===== src/rtl/slicel_cfg_pkg.sv =====
// rtl/slicel_cfg_pkg.sv - shared types, defaults and sizing helpers for the slicel config sequencer
package slicel_cfg_pkg;

  typedef enum logic [2:0] {
    ST_IDLE,
    ST_LOAD,
    ST_SHIFT,
    ST_SETTLE,
    ST_RUN
  } state_t;

  localparam int CFG_BITS_DEF = 143;
  localparam int WORD_W_DEF   = 8;

  function automatic int calc_nw(input int cfg_bits, input int word_w);
    return (cfg_bits + word_w - 1) / word_w;
  endfunction

  function automatic int calc_pad(input int cfg_bits, input int word_w);
    return calc_nw(cfg_bits, word_w) * word_w - cfg_bits;
  endfunction

endpackage


===== src/rtl/slicel_cfg_ser.sv =====
// rtl/slicel_cfg_ser.sv - parallel-load MSB-first word serializer with bit counter and last_bit flag
module slicel_cfg_ser
  import slicel_cfg_pkg::*;
#(
  parameter int WORD_W = WORD_W_DEF,
  parameter int PAD    = 0
) (
  input  logic              clk,
  input  logic              rst_n,
  input  logic              clr,
  input  logic              load,
  input  logic              first,
  input  logic              shift,
  input  logic [WORD_W-1:0] din,
  output logic              sout,
  output logic              last_bit
);

  localparam int CW = $clog2(WORD_W + 1);

  logic [WORD_W-1:0] sreg;
  logic [CW-1:0]     cnt;

  // Word 0 is pre-shifted so its padding bits never reach the MSB output.
  always_ff @(posedge clk or negedge rst_n) begin
    if (!rst_n) begin
      sreg <= '0;
      cnt  <= '0;
    end else if (clr) begin
      sreg <= '0;
      cnt  <= '0;
    end else if (load) begin
      sreg <= first ? (din << PAD) : din;
      cnt  <= first ? CW'(WORD_W - PAD) : CW'(WORD_W);
    end else if (shift && cnt != '0) begin
      sreg <= {sreg[WORD_W-2:0], 1'b0};
      cnt  <= cnt - 1'b1;
    end
  end

  assign sout     = sreg[WORD_W-1];
  assign last_bit = (cnt == CW'(1));

endmodule


===== src/rtl/slicel_cfg_sequencer.sv =====
// rtl/slicel_cfg_sequencer.sv - slicel config loader: word stream to serial chain, then run mode
// Optional parity check of the shifted stream is enabled by defining SLICEL_CFG_PARITY_EN.
module slicel_cfg_sequencer
  import slicel_cfg_pkg::*;
#(
  parameter int CFG_BITS   = CFG_BITS_DEF,
  parameter int WORD_W     = WORD_W_DEF,
  parameter int SETTLE_CYC = 2
) (
  input  logic              clk,
  input  logic              rst_n,
  input  logic              start,
  input  logic [WORD_W-1:0] word_in,
  input  logic              word_valid,
  output logic              word_ready,
  output logic              cfg_sin,
  output logic              cfg_shift_en,
  output logic              cen,
  output logic              reg_ce,
  output logic              busy,
  output logic              done
`ifdef SLICEL_CFG_PARITY_EN
  ,
  input  logic              cfg_parity,
  output logic              parity_err
`endif
);

  localparam int NW  = calc_nw(CFG_BITS, WORD_W);
  localparam int PAD = calc_pad(CFG_BITS, WORD_W);
  localparam int WCW = (NW > 1) ? $clog2(NW) : 1;
  localparam int SCW = (SETTLE_CYC > 1) ? $clog2(SETTLE_CYC) : 1;

  state_t         state, state_nxt;
  logic [WCW-1:0] wcnt;
  logic [SCW-1:0] scnt;
  logic           last_bit;
  logic           accept, word_end, settle_end, load_go, par_ok;

  assign accept     = (state == ST_LOAD) && word_valid;
  assign word_end   = (state == ST_SHIFT) && last_bit;
  assign settle_end = (state == ST_SETTLE) && (scnt == SCW'(SETTLE_CYC - 1));
  assign load_go    = start && ((state == ST_IDLE) || (state == ST_RUN));

  slicel_cfg_ser #(
    .WORD_W(WORD_W),
    .PAD   (PAD)
  ) u_ser (
    .clk     (clk),
    .rst_n   (rst_n),
    .clr     (load_go),
    .load    (accept),
    .first   (wcnt == '0),
    .shift   (state == ST_SHIFT),
    .din     (word_in),
    .sout    (cfg_sin),
    .last_bit(last_bit)
  );

  always_ff @(posedge clk or negedge rst_n) begin
    if (!rst_n) begin
      state <= ST_IDLE;
      wcnt  <= '0;
      scnt  <= '0;
      done  <= 1'b0;
    end else begin
      state <= state_nxt;
      done  <= (state_nxt == ST_RUN) && (state != ST_RUN);
      if (load_go)
        wcnt <= '0;
      else if (word_end && wcnt != WCW'(NW - 1))
        wcnt <= wcnt + 1'b1;
      scnt <= (state == ST_SETTLE) ? scnt + 1'b1 : '0;
    end
  end

  always_comb begin
    state_nxt    = state;
    word_ready   = 1'b0;
    cfg_shift_en = 1'b0;
    cen          = 1'b1;
    reg_ce       = 1'b0;
    busy         = 1'b0;
    case (state)
      ST_IDLE: if (start) state_nxt = ST_LOAD;
      ST_LOAD: begin
        word_ready = 1'b1;
        busy       = 1'b1;
        if (word_valid) state_nxt = ST_SHIFT;
      end
      ST_SHIFT: begin
        cfg_shift_en = 1'b1;
        busy         = 1'b1;
        if (last_bit) state_nxt = (wcnt == WCW'(NW - 1)) ? ST_SETTLE : ST_LOAD;
      end
      ST_SETTLE: begin
        busy = 1'b1;
        if (settle_end) state_nxt = par_ok ? ST_RUN : ST_IDLE;
      end
      ST_RUN: begin
        cen    = 1'b0;
        reg_ce = 1'b1;
        if (start) state_nxt = ST_LOAD;
      end
      default: state_nxt = ST_IDLE;
    endcase
  end

`ifdef SLICEL_CFG_PARITY_EN
  logic par_acc, par_exp;

  always_ff @(posedge clk or negedge rst_n) begin
    if (!rst_n) begin
      par_acc    <= 1'b0;
      par_exp    <= 1'b0;
      parity_err <= 1'b0;
    end else if (load_go) begin
      par_acc    <= 1'b0;
      par_exp    <= cfg_parity;
      parity_err <= 1'b0;
    end else begin
      if (state == ST_SHIFT) par_acc <= par_acc ^ cfg_sin;
      if (settle_end && (par_acc != par_exp)) parity_err <= 1'b1;
    end
  end

  assign par_ok = (par_acc == par_exp);
`else
  assign par_ok = 1'b1;
`endif

endmodule

===== config.mk =====
export PLATFORM = ihp-sg13g2
export DESIGN_NAME = slicel_cfg_sequencer
export DESIGN_NICKNAME = d
export VERILOG_FILES = /design/src/rtl/slicel_cfg_pkg.sv /design/src/rtl/slicel_cfg_ser.sv /design/src/rtl/slicel_cfg_sequencer.sv
export SDC_FILE = /design/constraint.sdc
export NUM_CORES = 1
export LEC_CHECK = 0
export BUFFER_PORTS_ARGS = -buffer_cell sg13g2_buf_1
export CORE_UTILIZATION = 50
export DETAILED_ROUTE_END_ITERATION = 7
export PLACE_DENSITY_LB_ADDON = 0.12
export RECOVER_POWER = 25
export SETUP_SLACK_MARGIN = 0.05
export SYNTH_ARGS = -nofsm -noshare
export SYNTH_HDL_FRONTEND = slang
export SYNTH_SLANG_ARGS = --single-unit

===== constraint.sdc =====
create_clock -name clk -period 2.1 [get_ports clk]
set_clock_uncertainty 0.1 [all_clocks]
set_input_delay 0.21 -clock clk [delete_from_list [all_inputs] [get_ports clk]]
set_output_delay 0.21 -clock clk [all_outputs]
set_load 0.02 [all_outputs]

==> impl_metrics.ini <==
[critical_path]
path_max_fanout = 8
cp-start-kind = flip-flop
critPathArrivalTime_ns = 1.40
rr_startpoint = state[0]
critPathCapture = u_ser.sreg[3]
startpoint = state[0]
reg2reg_to = u_ser.sreg[3]
cp.required_ns = 2.07
cp-end-kind = flip-flop
crit_type = reg -> reg
rrSetupSlack_ns = 0.67
worst-r2r-cell-count = 7

[grt]
grt-ovfl-total = 0
grt_pass1_wl_um = 7300
grt_pass1_vias = 1192
groute.usage.overall = 0.06054
antenna_found_initial = 0
grt_max_degree = 9

[route]
drt-initial-drc-count = 53
route.vias.total = 1202
wl_per_cell_um = 24.84
drc = 0
firstDrtPassIters = 4
viasPerCell = 6.715
wirelength_um = 4447
ant_nets = 0

[clocking]
postCtsSetupBuffers = 0
cts_hold_buf = 0
cts_root_buf = buf_4
clkSinkCount = 22
clk_latency_ns = 0.19
cts_buffers = 5
cts_buffer_depth = 2
clk_pin_slew_ns = 0.04
cts_tree = done
cts-resized-gates = 0
cts-htree-levels = 2

[floorplan]
die-width_um = 105.2
core_area_mm2 = 0.004736
dieHeight_um = 105.2
start_util = 0.5203
rows = 18
n_tap_cell = 0
ios = 19
dieArea_mm2 = 0.01107

[pwr]
clkPwrFrac = 0.111
power.static_leakage_uw = 0.1372
p_seq_frac = 0.502
swShare = 0.3222
intPower_uw = 1135
p_switching_uw = 539.9
peakVddDrop_mv = 5.784
p_per_area_mw_per_mm2 = 634.2
power_frac_comb = 0.388

[outcome]
run_status = finished, final reports clean

[sta]
fin_setup_tns_ns = 0
final.setup.worst_slack_ns = 0.6698
drv_fanout = 0
hold-worst-slack_ns = 0.09574
hold_viol = 0
slew_headroom = 0.8721
period_share = 0.6811
setup_viol = 0
rsz0062_at_grt = false
maxSlewViolCount = 0
fin_crit_ns = 1.430
timing.fmax_mhz = 699.2
tightest_slew_ns = 0.3206

[finish]
nets = 191
nFillCells = 282
layout_common_cells = 26 x buf_1, 22 x dfrbpq_1, 15 x inv_1
diodes = 0
final_common_cell = buf_1
multi_input_area_mm2 = 0.001221
area_growth_pct = 7.217
register_area_mm2 = 0.001078
final_layout_size_suffix_gt1_frac = 0.08380

[flow_run]
max_cap_violations = 0

[place]
numPortBuffers = 18
dp_hpwl_um = 3494
finalWeightedCongestion = 0.4615
pre_cts_ws_ns = 0.6984

[hold_path]
hold_path_class = in -> async

[synthesis]
syn_area_mm2 = 0.002464
synth_cells = 153
ys_ff_latch = 22
ys_types = 29
synth_fp_nets = 165
synth_seq_area_share = 0.4374
avgSynthCellArea_um2 = 16.10
ys_warn_count = 1
## critical path: stages, from the launching register on
cell and delay [ns]:
dfrbpq_1 0.19, buf_1 0.15, nor2b_2 0.17, buf_1 0.15
nand2_2 0.16, buf_1 0.18, nor3_1 0.16, nor4_2 0.06
## final cells by class
type                            instances  area share
Sequential cell                        22      0.4080
Multi-Input combinational cell        111      0.4622
Clock buffer                            5     0.02747
Timing Repair Buffer                   26     0.07143
Clock inverter                          2    0.004121
Inverter                               13     0.02679
## cell usage after synthesis
library cell	count	area, µm²
and3_1	1	12.70
nor4_2	6	130.6
or3_1	3	38.10
nand2_2	1	10.89
nand2b_2	1	14.52
nand3b_1	1	12.70
nor4_1	4	43.55
a221oi_1	3	43.55
nor2b_1	6	54.43
and2_1	4	36.29
buf_2	3	27.22
a21oi_1	11	99.79
nor3_1	14	127.0
nand4_1	3	32.66
a21o_1	3	38.10
dfrbpq_1	22	1078
or4_1	1	14.52
nand3_1	10	90.72
nor2b_2	2	25.40
inv_1	13	70.76
buf_8	1	23.59
mux2_1	9	163.3
or2_1	2	18.14
a22oi_1	1	10.85
o21ai_1	8	72.58
buf_4	3	43.55
and4_1	1	14.52
nand2_1	7	50.80
nor2_1	9	65.32
## metrics by stage
| step | utilization | instance area, µm² | total power, µW | cells |
|---|---|---|---|---|
| final | 0.5579 | 2642 | 1675 | 179 |
| after global routing | 0.5579 | 2642 | 1777 | 179 |
| after floorplan | - | 2464 | 1368 | 153 |
| after global placement | 0.5402 | 2558 | 1477 | 172 |
| after detailed placement | 0.5402 | 2558 | 1490 | 172 |
| after CTS | 0.5579 | 2642 | 1682 | 179 |
## state kept, by name (all words and copies together), names as in the netlist
signal / flops
u_ser.sreg: 8
u_ser.cnt: 4
state: 3
scnt: 1
wcnt: 5
done: 1
## per-layer routing
| layer | vias to the layer above | track usage | wire length [µm] |
|---|---|---|---|
| Metal3 | 36 | 0.09478 | 1950 |
| Metal5 | - | 0 | 0 |
| Metal1 | 617 | - | - |
| Metal4 | 0 | 0.0008937 | 194 |
| Metal2 | 549 | 0.1542 | 2302 |
## cells by family after synthesis
family | Yosys count | share of synthesized area
muxes | 9 | 0.06627
buffers and inverters | 20 | 0.06701
and+or+nand+nor | 76 | 0.3218
DFF | 22 | 0.4374
AOI/OAI and AO/OA | 26 | 0.1075
## how the worst min path moves through the flow
stage | end | slack, ns | cells past startpoint
after detailed placement | scnt | 0.19 | 1
final | u_ser.sreg[5] | 0.1 | 1
after floorplan | scnt | 0.15 | 1
after global placement | scnt | 0.19 | 1
after CTS | u_ser.sreg[0] | 0.09 | 3
after global routing | u_ser.sreg[5] | 0.10 | 1
## power by group through the flow
stage                     Clock (µW)  Combinational (µW)  Sequential [µW]
after detailed placement           0                 643              847
after global routing             207                 719              852
final                            185                 650              840
after CTS                        192                 652              839
after floorplan                    0                 537              830
after global placement             0                 632              845
Power figures use the tool's default switching activity.
